## config.mk

```make
export PLATFORM = ihp-sg13g2
export DESIGN_NAME = ssd_scan_ctrl_flat
export DESIGN_NICKNAME = d
export VERILOG_FILES = /design/src/rtl/ssd_scan_if.sv /design/src/rtl/ssd_scan_ctrl.sv /design/src/flat_wrapper.sv
export SDC_FILE = /design/constraint.sdc
export NUM_CORES = 1
export LEC_CHECK = 0
export BUFFER_PORTS_ARGS = -buffer_cell sg13g2_buf_1
export CAP_MARGIN = 20
export CORE_UTILIZATION = 54
export DETAILED_ROUTE_END_ITERATION = 8
export PLACE_DENSITY = 0.78
export SETUP_SLACK_MARGIN = 0.4
export SLEW_MARGIN = 10
export SYNTH_ARGS = -nofsm -noshare
export SYNTH_HDL_FRONTEND = slang
export SYNTH_SLANG_ARGS = --single-unit
```

## constraint.sdc

```tcl
create_clock -name clk -period 1.1 [get_ports clk]
set_input_delay 0 -clock clk [delete_from_list [all_inputs] [get_ports clk]]
set_output_delay 0 -clock clk [all_outputs]
set_load 0.005 [all_outputs]
```

## src/rtl/ssd_scan_if.sv

```systemverilog
// Bus bundle between a display host and the seven-segment scan controller.
// The host loads digit data and controls; the controller drives the segment and digit lines.
interface ssd_scan_if #(
    parameter int unsigned DIGITS = 4
) ();
    logic                  load;
    logic [4*DIGITS-1:0]   digits_in;
    logic [DIGITS-1:0]     dp_in;
    logic                  blank_lz;
    logic [DIGITS-1:0]     blink_mask;
    logic [DIGITS-1:0]     ssd_ctl;
    logic [7:0]            ssd_in;

    modport master (
        output load, digits_in, dp_in, blank_lz, blink_mask,
        input  ssd_ctl, ssd_in
    );

    modport slave (
        input  load, digits_in, dp_in, blank_lz, blink_mask,
        output ssd_ctl, ssd_in
    );
endinterface

```

## src/rtl/ssd_scan_ctrl.sv

```systemverilog
// Multiplexed N-digit common-anode seven-segment controller with frame-synchronous
// double buffering, leading-zero blanking, per-digit blink and on-chip hex decode.
module ssd_scan_ctrl #(
    parameter int unsigned DIGITS       = 4,
    parameter int unsigned REFRESH_DIV  = 100000,
    parameter int unsigned BLINK_FRAMES = 64
) (
    input  logic        clk,
    input  logic        rst,
    ssd_scan_if.slave   bus
);
    localparam int unsigned DW = 4 * DIGITS;
    localparam int unsigned PW = (REFRESH_DIV > 1) ? $clog2(REFRESH_DIV) : 1;
    localparam int unsigned IW = (DIGITS > 1) ? $clog2(DIGITS) : 1;
    localparam int unsigned FW = (BLINK_FRAMES > 1) ? $clog2(BLINK_FRAMES) : 1;

    logic [PW-1:0]     pcnt, pcnt_n;
    logic [IW-1:0]     idx, idx_n;
    logic [FW-1:0]     fcnt, fcnt_n;
    logic              bphase, bphase_n;
    logic              pend_v, pend_v_n;
    logic [DW-1:0]     pend_dig, pend_dig_n;
    logic [DIGITS-1:0] pend_dp, pend_dp_n;
    logic [DW-1:0]     act_dig, act_dig_n;
    logic [DIGITS-1:0] act_dp, act_dp_n;
    logic [DIGITS-1:0] ctl_q, ctl_n;
    logic [7:0]        seg_q, seg_n;

    logic              tick_c;
    logic              idx_last_c;
    logic              frame_c;
    logic [3:0]        cur_nib_c;
    logic              cur_dp_c;
    logic              upper_zero_c;
    logic              lz_blank_c;
    logic              blink_blank_c;

    // Active-low hex decode, bit order {g,f,e,d,c,b,a}.
    function automatic logic [6:0] hex7(input logic [3:0] n);
        logic [6:0] s;
        case (n)
            4'h0: s = 7'h40;
            4'h1: s = 7'h79;
            4'h2: s = 7'h24;
            4'h3: s = 7'h30;
            4'h4: s = 7'h19;
            4'h5: s = 7'h12;
            4'h6: s = 7'h02;
            4'h7: s = 7'h78;
            4'h8: s = 7'h00;
            4'h9: s = 7'h10;
            4'hA: s = 7'h08;
            4'hB: s = 7'h03;
            4'hC: s = 7'h46;
            4'hD: s = 7'h21;
            4'hE: s = 7'h06;
            default: s = 7'h0E;
        endcase
        return s;
    endfunction

    // Next-state for prescaler, scan index, blink timer and the two buffers.
    always_comb begin
        pcnt_n     = pcnt;
        idx_n      = idx;
        fcnt_n     = fcnt;
        bphase_n   = bphase;
        pend_v_n   = pend_v;
        pend_dig_n = pend_dig;
        pend_dp_n  = pend_dp;
        act_dig_n  = act_dig;
        act_dp_n   = act_dp;

        tick_c     = (pcnt == PW'(REFRESH_DIV - 1));
        idx_last_c = (idx == IW'(DIGITS - 1));
        frame_c    = tick_c && idx_last_c;

        pcnt_n = tick_c ? '0 : pcnt + PW'(1);

        if (tick_c) begin
            idx_n = idx_last_c ? '0 : idx + IW'(1);
        end

        if (frame_c) begin
            if (fcnt == FW'(BLINK_FRAMES - 1)) begin
                fcnt_n   = '0;
                bphase_n = ~bphase;
            end else begin
                fcnt_n = fcnt + FW'(1);
            end
        end

        // A load on the boundary edge bypasses the pending buffer entirely.
        if (bus.load && frame_c) begin
            act_dig_n = bus.digits_in;
            act_dp_n  = bus.dp_in;
            pend_v_n  = 1'b0;
        end else if (bus.load) begin
            pend_dig_n = bus.digits_in;
            pend_dp_n  = bus.dp_in;
            pend_v_n   = 1'b1;
        end else if (frame_c && pend_v) begin
            act_dig_n = pend_dig;
            act_dp_n  = pend_dp;
            pend_v_n  = 1'b0;
        end
    end

    // Output decode for the digit currently selected by idx.
    always_comb begin
        ctl_n        = '1;
        seg_n        = 8'hFF;
        cur_nib_c    = act_dig[4*int'(idx) +: 4];
        cur_dp_c     = act_dp[int'(idx)];
        upper_zero_c = 1'b1;

        for (int j = 0; j < int'(DIGITS); j++) begin
            if ((j >= int'(idx)) && (act_dig[4*j +: 4] != 4'h0)) begin
                upper_zero_c = 1'b0;
            end
        end

        lz_blank_c    = bus.blank_lz && (idx != '0) && upper_zero_c;
        blink_blank_c = bphase && bus.blink_mask[int'(idx)];

        if (!lz_blank_c && !blink_blank_c) begin
            ctl_n = ~(DIGITS'(1) << idx);
            seg_n = {~cur_dp_c, hex7(cur_nib_c)};
        end
    end

    always_ff @(posedge clk) begin
        if (rst) begin
            pcnt     <= '0;
            idx      <= '0;
            fcnt     <= '0;
            bphase   <= 1'b0;
            pend_v   <= 1'b0;
            pend_dig <= '0;
            pend_dp  <= '0;
            act_dig  <= '0;
            act_dp   <= '0;
            ctl_q    <= '1;
            seg_q    <= 8'hFF;
        end else begin
            pcnt     <= pcnt_n;
            idx      <= idx_n;
            fcnt     <= fcnt_n;
            bphase   <= bphase_n;
            pend_v   <= pend_v_n;
            pend_dig <= pend_dig_n;
            pend_dp  <= pend_dp_n;
            act_dig  <= act_dig_n;
            act_dp   <= act_dp_n;
            ctl_q    <= ctl_n;
            seg_q    <= seg_n;
        end
    end

    assign bus.ssd_ctl = ctl_q;
    assign bus.ssd_in  = seg_q;

endmodule

```

## src/flat_wrapper.sv

```systemverilog
// flat-port wrapper written by rule: the top's interface ports become plain ports
module ssd_scan_ctrl_flat 
#(
    parameter int unsigned DIGITS       = 4,
    parameter int unsigned REFRESH_DIV  = 100000,
    parameter int unsigned BLINK_FRAMES = 64
)
  (clk, rst, bus_load, bus_digits_in, bus_dp_in, bus_blank_lz, bus_blink_mask, bus_ssd_ctl, bus_ssd_in);
  ssd_scan_if #(.DIGITS(DIGITS)) bus_i ();
  input  logic clk;
  input  logic rst;
  input wire logic [$bits(bus_i.load)-1:0] bus_load;
  input wire logic [$bits(bus_i.digits_in)-1:0] bus_digits_in;
  input wire logic [$bits(bus_i.dp_in)-1:0] bus_dp_in;
  input wire logic [$bits(bus_i.blank_lz)-1:0] bus_blank_lz;
  input wire logic [$bits(bus_i.blink_mask)-1:0] bus_blink_mask;
  output wire logic [$bits(bus_i.ssd_ctl)-1:0] bus_ssd_ctl;
  output wire logic [$bits(bus_i.ssd_in)-1:0] bus_ssd_in;
  assign bus_i.load = bus_load;
  assign bus_i.digits_in = bus_digits_in;
  assign bus_i.dp_in = bus_dp_in;
  assign bus_i.blank_lz = bus_blank_lz;
  assign bus_i.blink_mask = bus_blink_mask;
  assign bus_ssd_ctl = bus_i.ssd_ctl;
  assign bus_ssd_in = bus_i.ssd_in;
  ssd_scan_ctrl #(.DIGITS(DIGITS), .REFRESH_DIV(REFRESH_DIV), .BLINK_FRAMES(BLINK_FRAMES)) u_core (.clk(clk), .rst(rst), .bus(bus_i));
endmodule
```

Word level (Yosys, flattened, before mapping)
Memory sizes are Yosys's and may differ from the RTL's. A register that Yosys moved wholly into a read port is not among the register bits.
Index checks and enable logic that the tools add are counted.

operators by class
  reductions and logical operators = 25
  muxes and demuxes = 18
  bitwise gates (word level) = 5
  equality and inequality tests = 4
  shifts and indexed selects = 2
  $lt $le $gt $ge = 4
  add/subtract/negate cells = 3

operators with widths
  operator               count
  $mux 16                3
  $add 17x1->17 const B  1
  $eq 17x17->1 const B   1
  $reduce_bool 4->1      4
  $shiftx 16x5->4        1
  $mux 4                 3
  $logic_and 1x1->1      10
  $mux 1                 8
  $add 6x1->6 const B    1
  $eq 6x6->1 const B     1
  $mux 6                 1
  $reduce_and 2->1       3
  $reduce_bool 2->1      3
  $reduce_or 2->1        3
  $bmux 1 s2             2
  $ge 1x2->1 const A     2
  $not 1->1              4
  $not 4->4              1
  $shl 1x2->4 const A    1
  $lt 2x3->1 const B     1
  $add 2x1->2 const B    1
  $eq 2x2->1 const B     1
  $ge 2x2->1 const A     1
  $logic_not 1->1        2
  2 further kinds        2

word-level totals
  bits of input ports = 28
  memories kept = 1
  memory bits (read-only) = 112
  bits in registers = 79

memory list
  name              depth  width  rd ports  clocked after memory_dff  wr ports  line                 text
  (name not given)  16     7      1         1                         0         ssd_scan_ctrl.sv:41  case (n)

Logic depth before layout (Yosys ltp)
Gate-level depths: netlist (run 1).

  word-level depth = 11
  gate-level depth with buffers = 9

Least setup slack after synthesis (run 1)
No wires, ideal clock.

  kind = reg2reg
  start point = register u_core.pcnt[0]
  end point = register u_core.act_dig[0]
  library setup time = 127 ps
  cell stages (with the launch flop) = 9
  period minus slack after synthesis = 1203 ps
  path slack = -103 ps
  arrival time = 1076 ps
  path buffers = 3
  required time = 973 ps
  path through = dfrbpq_1 buf_8 and4_1 nand4_1 buf_4 nor4_2 buf_8 nor2_2 o21ai_1

between the ends
  cells in the longest elaborated chain, start to end = 5
  elaborated cells on any way between the ends = 8
  classes of those cells = eq/ne: 2; mux: 1; reduce/logical: 5

RTL lines
  element                                                           line                                       text
  start: declaration                                                ssd_scan_ctrl.sv:17                        logic [PW-1:0] pcnt, pcnt_n;
  start signal: assignment                                          ssd_scan_ctrl.sv:146                       pcnt <= pcnt_n;
  $eq 17x17->1 *                                                    ssd_scan_ctrl.sv:74                        tick_c = (pcnt == PW'(REFRESH_DIV - 1));
  $logic_and 1x1->1 *                                               ssd_scan_ctrl.sv:76                        frame_c = tick_c && idx_last_c;
  $logic_and 1x1->1, on equally long branches                       ssd_scan_ctrl.sv:94, ssd_scan_ctrl.sv:102
  $ne 2x1->1 (no source line) or $reduce_bool 2->1 (tied branches)  n/a
  $reduce_and 2->1 (no source line)                                 n/a
  end signal: assignment                                            ssd_scan_ctrl.sv:153                       act_dig <= act_dig_n;
  end: declaration                                                  ssd_scan_ctrl.sv:24                        logic [DW-1:0] act_dig, act_dig_n;

Every way passes the cells marked *; elsewhere a longest branch is shown, timed or not.
A chain may end at the register's enable or synchronous reset.

Worst setup path in the final report (run 1)
  start point = register u_core.pcnt[3]
  end point = register u_core.act_dig[8]

The elaborated chain is that of the path after synthesis.

==> flow_summary.yaml, run 1 <==
cts:
  clock_latency_ns: 0.34
  cts_max_path_buffers: 2
  root_buffer: "buf_4"
  cts_hold_buf: 21
  path_clk_slew_ns: 0.03
  htreeDepth: 4
  cts_sinks: 79
  cts_tree: "built"
  cts_made_buffers: 17
die:
  n_tap_cell: 0
  die_w_microns: 155
  dieHeight_microns: 155
  io-pin-count: 40
  initial_core_util: 0.557
  rows: 31
  core_area_sq_um: 14100
  dieArea_sq_um: 24200
critical_path:
  crit_chain: "and4_1 -> nand4_1 -> buf_4 -> nor4_2 -> buf_8 -> buf_1 -> nor2_2 -> o21ai_1"
  critical_path.endpoint_type: "register"
  cp_slowest_cell: "dfrbpq_1"
  cp_top_family: "simple AND/OR/NAND/NOR gates"
  max_stage_delay_ns: 0.18
  crit_path_start_kind: "register"
  r2r_start: "u_core.pcnt[3]$_SDFF_PP0_"
  crit_start: "u_core.pcnt[3]$_SDFF_PP0_"
  critPathKind: "register to register"
  crit_path_max_fanout: 6
  worstPathRequired_ns: 1.30
  arrival_ns: 1.43
  crit_buf_inv: 3
timing:
  hold_violations: 1
  tightest_slew_ns: 0.243
  whs_ns: -0.0731
  slew_headroom: 0.903
  max_freq_mhz: 815
  drv_fanout: 1
  fin_crit_sh: 1.11
  finalCriticalPeriod_ns: 1.23
  slew_viol_final: 0
  layout_setup_ws_ns: -0.126
  fin_skew_ns: 0.00306
  rsz0062_at_grt: "true"
  setup_viol: 64
grt:
  grt_max_degree: 17
  grt_usage: 0.0822
  grt_pass1_vias: 3793
  antenna_found_initial: 0
  grt_first_pass_wirelength_microns: 22700
  metal4_usage: 0.00416
  grt_util_metal2: 0.226
  grt-ovfl-total: 0
  grtUsagemetal3: 0.112
  busiest_layer: "Metal2"
layout:
  fin_cells: 676
  diodes: 0
  final_util: 0.737
  num-nets-final: 705
  syn_to_final_growth_pct: 32.2
  drive_above_1_share: 0.182
power:
  total_power_mw: 6.15
  leakage_nw: 312
  peakVddDrop_mv: 5.69
  power_density_nw_per_um2: 594
placement:
  post-dp-hpwl_microns: 10200
  place_ws_ns: -0.137
  portBuffers: 39
  gp_congestion: 0.481
  placed_cells: 622
synthesis:
  synth_cell_types: 35
  synthFlopType: "dfrbpq_1"
  ys_ff_latch: 79
  synthTopCellsByArea: "dfrbpq_1 (49%), nor2b_1 (5.7%), mux2_1 (5.6%)"
  yosys_warnings: 1
  syn_area_per_cell_sq_um: 17.2
  yosysMostFrequentCell: "dfrbpq_1"
  synth_top_cell_by_area: "dfrbpq_1"
  synth-seq-area-share: 0.494
  synth_area_sq_um: 7840
  ys_top_cells_by_count: "dfrbpq_1 (79), nor2b_1 (49), nor2_1 (47)"
  synthCells: 456
  yosysTopAreaCellShare: 0.494
run_status:
  status: "finished, violations left"
  violations: "negative hold slack, max-fanout violations, negative setup slack"
routing:
  drtIter0Drc: 187
  drtAntennaViolNets: 0
  drcViolationCount: 0
  detail_route.first_pass.iterations: 5
  routedWlPerCell_microns: 20.6
  num_vias: 3610
  via_per_inst: 5.34
  routed_wl_microns: 13900
flow_run:
  maxCapViolCount: 0
min_path:
  worstHoldPathType: "primary input to register"
  min_from: "bus_load"
==> layout by cell type (no fill, tap or decap), types with 2 or more instances in the layout <==
cell and count:
buf_2 18, nor3_1 3, nand3b_1 22, nor3_2 3, mux2_1 24, or3_1 2, buf_1 95, nor4_1 2
xor2_1 12, nor2_2 36, inv_1 27, buf_16 4, mux4_1 6, dlygate4sd3_1 21, nand3_1 14, nand2_1 19
a21oi_1 21, buf_8 27, and2_1 5, tiehi 79, nor2_1 23, a221oi_1 2, and4_1 2, dfrbpq_2 2
nor4_2 4, nand4_1 7, o21ai_1 24, dfrbpq_1 77, a22oi_1 2, nand2_2 17, nand2b_1 3, buf_4 9
xnor2_1 9, nor2b_1 48
==> per-layer routing <==
metal	share of wire	routed length, microns
Metal2	0.59	8180
Metal3	0.37	5130
Metal4	0.043	601
Metal5	0	0
==> stage by stage <==
stage	setup TNS, ns	instance area, sq um
finish	-5.00	10400
CTS	-4.98	10200
detailed placement	-4.29	9220
global route	-11.16	10400
global placement	-2.36	9220
floorplan	-2.36	8510
==> final cells by class <==
class | instances | area, sq um
timing repair buffer | 157 | 1750
inverter | 26 | 142
sequential | 79 | 3870
multi-input combinational | 317 | 3620
fill | 577 | 3700
tie | 79 | 573
clock inverter | 1 | 5.44
clock buffer | 17 | 392
==> state kept, by name, summed over array words and instances, names as in the netlist <==
name,count
u_core.bphase,1
u_core.act_dig,16
u_core.pend_dig,16
u_core.act_dp,4
u_core.pend_v,1
u_core.idx,2
u_core.bus.ssd_in,8
u_core.pcnt,17
u_core.pend_dp,4
u_core.bus.ssd_ctl,4
u_core.fcnt,6
==> worst min-delay path, stage by stage <==
cell and delay (ns):
buf_1 0.08, nor2_1 0.09, nor3_1 0.06
==> power breakdown <==
part	total [mW]	switching [mW]	internal, mW
Clock	1.82	0.724	1.10
Combinational	0.382	0.175	0.208
Sequential	3.95	0.0233	3.92
==> worst paths after layout <==
path	slack [ns]	depth (start not counted)	endpoint
worst max register to register	-0.13	8	u_core.act_dig[8]$_SDFFE_PP0P_
worst max-delay path	-0.13	8	u_core.act_dig[8]$_SDFFE_PP0P_
worst min register to register	0.30	2	u_core.act_dp[3]$_SDFFE_PP0P_
worst min-delay path	-0.07	3	u_core.pend_v$_SDFFE_PP0P_
==> cell families after synthesis <==
| group | after synthesis | synth area share |
|---|---|---|
| multiplexers | 30 | 0.0847 |
| flip-flops | 79 | 0.494 |
| XOR/XNOR | 21 | 0.0389 |
| AND/OR/NAND/NOR | 216 | 0.255 |
| AO/OA/AOI/OAI | 50 | 0.0602 |
| other | 1 | 0.000926 |
| buffers and inverters | 59 | 0.0665 |
==> timing repair <==
item / in CTS / in global routing
setup buffers: 9 / 6
endpoints found under the hold margin: 43 / 1
gates cloned: 0 / 0
pin swaps: 32 / 47
resized for setup: 32 / 20
setup endpoints to repair: 76 / 79
No activity file was read; power rests on OpenSTA's default activity.
==> run 2: changes to the inputs <==
Settings changed: BUFFER_PORTS_ARGS -buffer_cell sg13g2_buf_1 to -buffer_cell sg13g2_buf_2.
==> run 2 against run 1 <==
Against the previous run:
- the flow finishes with violations (max-fanout violations, negative setup slack)
- wire length increased by 1.1%
- non-clock buffer count increased by 13
- clock power about the same
- largest cell class unchanged
==> flow_summary.yaml, run 2 (synthesized netlist as in run 1, its figures left out) <==
critical_path:
  r2r_start: "u_core.pcnt[3]$_SDFF_PP0_"
  critical_path.endpoint_type: "register"
  critPathKind: "register to register"
  r2r_end: "u_core.pend_dig[8]$_SDFFE_PP0P_"
  worstPathRequired_ns: 1.32
  arrival_ns: 1.50
  reg2reg_depth: 8
  crit_path_max_fanout: 6
  reg2reg_slack_ns: -0.18
  crit_path_start_kind: "register"
min_path:
  min_from: "rst"
  min_to: "u_core.pend_dig[10]$_SDFFE_PP0P_"
  hold_depth: 4
  worstHoldPathType: "primary input to register"
cts:
  cts_tree: "built"
  root_buffer: "buf_4"
  clock_latency_ns: 0.33
  path_clk_slew_ns: 0.03
  cts_made_buffers: 17
  htreeDepth: 4
  cts_max_path_buffers: 2
  cts_sinks: 79
timing:
  max_freq_mhz: 779
  slew_headroom: 0.907
  hold_violations: 0
  rsz0062_at_grt: "true"
  layout_setup_ws_ns: -0.184
  slew_viol_final: 0
  drv_fanout: 1
  fin_skew_ns: 0.00280
  fin_crit_sh: 1.17
  setup_viol: 66
  tns_ns: -9.49
  tightest_slew_ns: 0.233
  finalCriticalPeriod_ns: 1.28
layout:
  fin_cells: 689
  largest_reg_flops: 17
  syn_to_final_growth_pct: 33.8
  final_cell_mix: "tiehi (79), dfrbpq_1 (76), buf_1 (68), buf_2 (55), nor2b_1 (48)"
  diodes: 0
  top_register: "u_core.pcnt"
  num-nets-final: 718
  mostFrequentLayoutCell: "tiehi"
  top_regs: "u_core.pcnt (17), u_core.act_dig (16), u_core.pend_dig (16)"
  final_util: 0.746
  drive_above_1_share: 0.218
  finalInstanceArea_sq_um: 10500
die:
  core_area_sq_um: 14100
  rows: 31
  io-pin-count: 40
  n_tap_cell: 0
  die_w_microns: 155
  dieHeight_microns: 155
  initial_core_util: 0.557
  dieArea_sq_um: 24200
run_status:
  status: "finished, violations left"
  violations: "max-fanout violations, negative setup slack"
flow_run:
  maxCapViolCount: 0
placement:
  post-dp-hpwl_microns: 10100
  gp_congestion: 0.465
  placed_cells: 626
  portBuffers: 39
  place_ws_ns: -0.148
  placed_area_sq_um: 9290
routing:
  via_per_inst: 5.30
  drtAntennaViolNets: 0
  detail_route.first_pass.iterations: 4
  drcViolationCount: 0
  routed_wl_microns: 14100
  routedWlPerCell_microns: 20.4
  drtIter0Drc: 167
  num_vias: 3654
power:
  p_switching_mw: 0.929
  peakVddDrop_mv: 15.7
  switching_share: 0.150
  power.internal_mw: 5.26
  power_density_nw_per_um2: 590
  leakage_nw: 300
  power.clock.fraction: 0.296
  combPwrFrac: 0.066
  p_seq_frac: 0.638
grt:
  grt_pass1_vias: 3788
  grt_max_degree: 17
  antenna_found_initial: 0
  grt_first_pass_wirelength_microns: 22800
  grt-ovfl-total: 0
  grt_usage: 0.0811
run 2: changes by cell type in the layout (fill, tap and decap cells not counted), moves of 4 or more:
cell and delta:
buf_1 -27, buf_2 +37, buf_4 -4, buf_8 +7, nand2_1 +12, nand2_2 -12
run 2: worst max path at each step:
stage	slack [ns]	cells after the start	endpoint	startpoint
finish	-0.18	8	u_core.pend_dig[8]$_SDFFE_PP0P_	u_core.pcnt[3]$_SDFF_PP0_
global route	-0.25	8	u_core.act_dp[1]$_SDFFE_PP0P_	u_core.pcnt[3]$_SDFF_PP0_
CTS	-0.13	8	u_core.act_dig[15]$_SDFFE_PP0P_	u_core.pcnt[0]$_SDFF_PP0_
detailed placement	-0.15	8	u_core.act_dig[15]$_SDFFE_PP0P_	u_core.pcnt[1]$_SDFF_PP0_
global placement	-0.06	8	u_core.act_dig[5]$_SDFFE_PP0P_	u_core.pcnt[3]$_SDFF_PP0_
floorplan	-0.08	8	u_core.act_dig[0]$_SDFFE_PP0P_	u_core.pcnt[0]$_SDFF_PP0_
run 2: per-layer routing:
layer	up-vias	GRT usage	share of wire	wire length (microns)
Metal4	0	0.00719	0.059	835
Metal1	1979	-	-	-
Metal5	-	0	0	0
Metal3	114	0.111	0.36	5070
Metal2	1561	0.219	0.58	8160
run 2: repair_timing:
action / in CTS / in global routing
pin swaps: 17 / 28
setup buffers: 12 / 9
hold buffers: 24 / 0
resized for setup: 22 / 23
setup endpoints to repair: 78 / 79
endpoints found under the hold margin: 41 / 0
run 2: power groups by stage:
stage                     clock network (mW)  logic [mW]  registers (mW)
after floorplan                            0       0.226            3.98
after global placement                     0       0.316            3.98
after detailed placement                   0       0.326            3.98
after CTS                               1.87       0.388            3.95
after global routing                    1.99       0.449            3.95
final                                   1.83       0.408            3.95
run 2: metrics by stage:
| step | power, mW | hold slack (ns) |
|---|---|---|
| after floorplan | 4.21 | 0.139 |
| after global placement | 4.30 | 0.223 |
| after detailed placement | 4.31 | 0.222 |
| after CTS | 6.20 | 0.00333 |
| after global routing | 6.39 | 0.0340 |
| final | 6.18 | 0.0475 |
run 2: critical path: stages (launching register included):
cell and delay [ns]:
dfrbpq_1 0.18, and4_1 0.17, nand4_1 0.15, buf_4 0.14
buf_1 0.08, nor3_2 0.09, nor2_2 0.10, buf_2 0.11
mux2_1 0.14
run 2: final cells by class:
class	count	area (sq um)
tie cells	79	573
inverters	26	142
fillers	604	3580
flip-flops and latches	79	3880
clock buffers	17	392
multi-input cells	317	3590
repair buffers	170	1910
clock inverters	1	5.44
==> run 3: changes to the inputs <==
Settings changed: CORE_UTILIZATION 54 to 50, CTS_CLUSTER_DIAMETER from default to 150, PLACE_DENSITY 0.78 to 0.73.
==> run 3 against run 2 <==
Against the previous run:
- the flow still finishes with violations (max-fanout violations, negative setup slack)
- final cell count fell by 1.0%
- die area rose by 6.2%
- sequential power about the same
- sequential cell count unchanged
- combinational power decreased by 2%
- global-route usage is 0.81 points lower
- wire length shrank 4.7%
- core utilization fell by 5.1 points
- sequential share of layout area is essentially flat
- via count fell by 3.2%
- clock power about the same
- critical path type unchanged
- highest routed layer unchanged
==> flow_summary.yaml, run 3 (synthesized netlist as in run 1, its figures left out) <==
grt:
  antenna_found_initial: 0
  grt-ovfl-total: 0
  grt_usage: 0.0730
  grt_first_pass_wirelength_microns: 21800
  grt_max_degree: 17
  grt_pass1_vias: 3702
flow_run:
  maxCapViolCount: 0
min_path:
  worstHoldPathType: "primary input to register"
layout:
  largest_reg_flops: 17
  drive_above_1_share: 0.232
  mostFrequentLayoutCell: "tiehi"
  final_cell_mix: "tiehi (79), dfrbpq_1 (77), buf_2 (59), buf_1 (53), nor2b_1 (47)"
  num-nets-final: 711
  top_register: "u_core.pcnt"
  top_regs: "u_core.pcnt (17), u_core.act_dig (16), u_core.pend_dig (16)"
  diodes: 0
  finalInstanceArea_sq_um: 10500
  syn_to_final_growth_pct: 33.8
critical_path:
  crit_path_max_fanout: 8
  critPathKind: "register to register"
  crit_chain: "and4_1 -> nand4_1 -> buf_4 -> buf_2 -> nor3_2 -> nor2_2 -> buf_4 -> mux2_1"
  worstPathRequired_ns: 1.32
  cp_top_family: "simple AND/OR/NAND/NOR gates"
  max_stage_delay_ns: 0.18
  crit_path_start_kind: "register"
  crit_buf_inv: 3
  cp_slowest_cell: "dfrbpq_1"
  critical_path.endpoint_type: "register"
  crit_top_cell: "buf_4"
  arrival_ns: 1.42
die:
  core_area_sq_um: 15100
  io-pin-count: 40
  dieHeight_microns: 160
  die_w_microns: 160
  dieArea_sq_um: 25700
  initial_core_util: 0.519
  rows: 32
  n_tap_cell: 0
power:
  leakage_nw: 364
  total_power_mw: 6.17
  peakVddDrop_mv: 12.2
  power_density_nw_per_um2: 589
routing:
  route.metal4.wl_microns: 486
  drcViolationCount: 0
  routed_wl_microns: 13400
  drtAntennaViolNets: 0
  via_per_inst: 5.18
  num_vias: 3536
  dr_wl_metal3_microns: 5340
  highest_layer: "Metal4"
  routedWlPerCell_microns: 19.7
  detail_route.first_pass.iterations: 4
  wl_metal2_microns: 7580
  drtIter0Drc: 216
timing:
  drv_fanout: 1
  layout_setup_ws_ns: -0.102
  slew_headroom: 0.901
  finalCriticalPeriod_ns: 1.20
  setup_viol: 67
  tightest_slew_ns: 0.249
  fin_skew_ns: 0.00324
  hold_violations: 0
  fin_crit_sh: 1.09
  slew_viol_final: 0
  max_freq_mhz: 832
  rsz0062_at_grt: "true"
  tns_ns: -3.67
cts:
  root_buffer: "buf_4"
  cts_max_path_buffers: 2
  cts_made_buffers: 17
  cts_tree: "built"
  cts_sinks: 79
  path_clk_slew_ns: 0.03
  htreeDepth: 4
  clock_latency_ns: 0.34
run_status:
  violations: "max-fanout violations, negative setup slack"
  status: "finished, violations left"
placement:
  placed_area_sq_um: 9210
  post-dp-hpwl_microns: 10000
  portBuffers: 39
  gp_congestion: 0.472
[run 3: area by class of cell]
class,count,area [sq um]
clock buffers,17,392
clock inverters,1,5.44
fillers,685,4610
inverters,26,142
multi-input cells,317,3580
flip-flops and latches,79,3870
tie cells,79,573
repair buffers,163,1920
[run 3: where the power goes]
group,switching (mW),internal (mW)
logic,0.171,0.228
registers,0.0250,3.92
clock network,0.726,1.10
total,0.921,5.25
[run 3: worst paths after layout]
check | slack (ns) | end | depth (start not counted) | start
setup reg to reg | -0.10 | u_core.pend_dp[3]$_SDFFE_PP0P_ | 8 | u_core.pcnt[2]$_SDFF_PP0_
hold reg to reg | 0.31 | u_core.act_dp[2]$_SDFFE_PP0P_ | 2 | u_core.act_dp[2]$_SDFFE_PP0P_
hold / removal | 0.04 | u_core.act_dig[9]$_SDFFE_PP0P_ | 4 | rst
setup / recovery | -0.10 | u_core.pend_dp[3]$_SDFFE_PP0P_ | 8 | u_core.pcnt[2]$_SDFF_PP0_
[run 3: repair_timing]
action | in CTS | in global routing
endpoints found under the hold margin | 41 | 0
gates resized for setup | 26 | 25
pin swaps | 14 | 26
hold buffers | 22 | 0
setup buffers | 10 | 15
endpoints found under the setup margin | 76 | 78
gates cloned | 0 | 0
[run 3: tightest hold or removal path, delay by kind of cell]
| kind | cells | cell delay (ns) |
|---|---|---|
| and+or+nand+nor | 1 | 0.09 |
| buffers and inverters | 2 | 0.21 |
| AOI/OAI and AO/OA | 1 | 0.04 |
[run 3: per-layer routing]
layer   global-route usage  up-vias
Metal1                   -     1960
Metal2               0.196     1509
Metal3               0.107       67
Metal4                   0        0
Metal5                   0        -
[run 3: stage by stage]
step                       util  cells  setup WS, ns  hold WS, ns
after floorplan               -    534       -0.0835        0.139
after global placement    0.610    617       -0.0721        0.222
after detailed placement  0.610    617        -0.109        0.221
after CTS                 0.677    667       -0.0944       0.0129
after global routing      0.694    682        -0.197       0.0385
final                     0.694    682        -0.102       0.0418
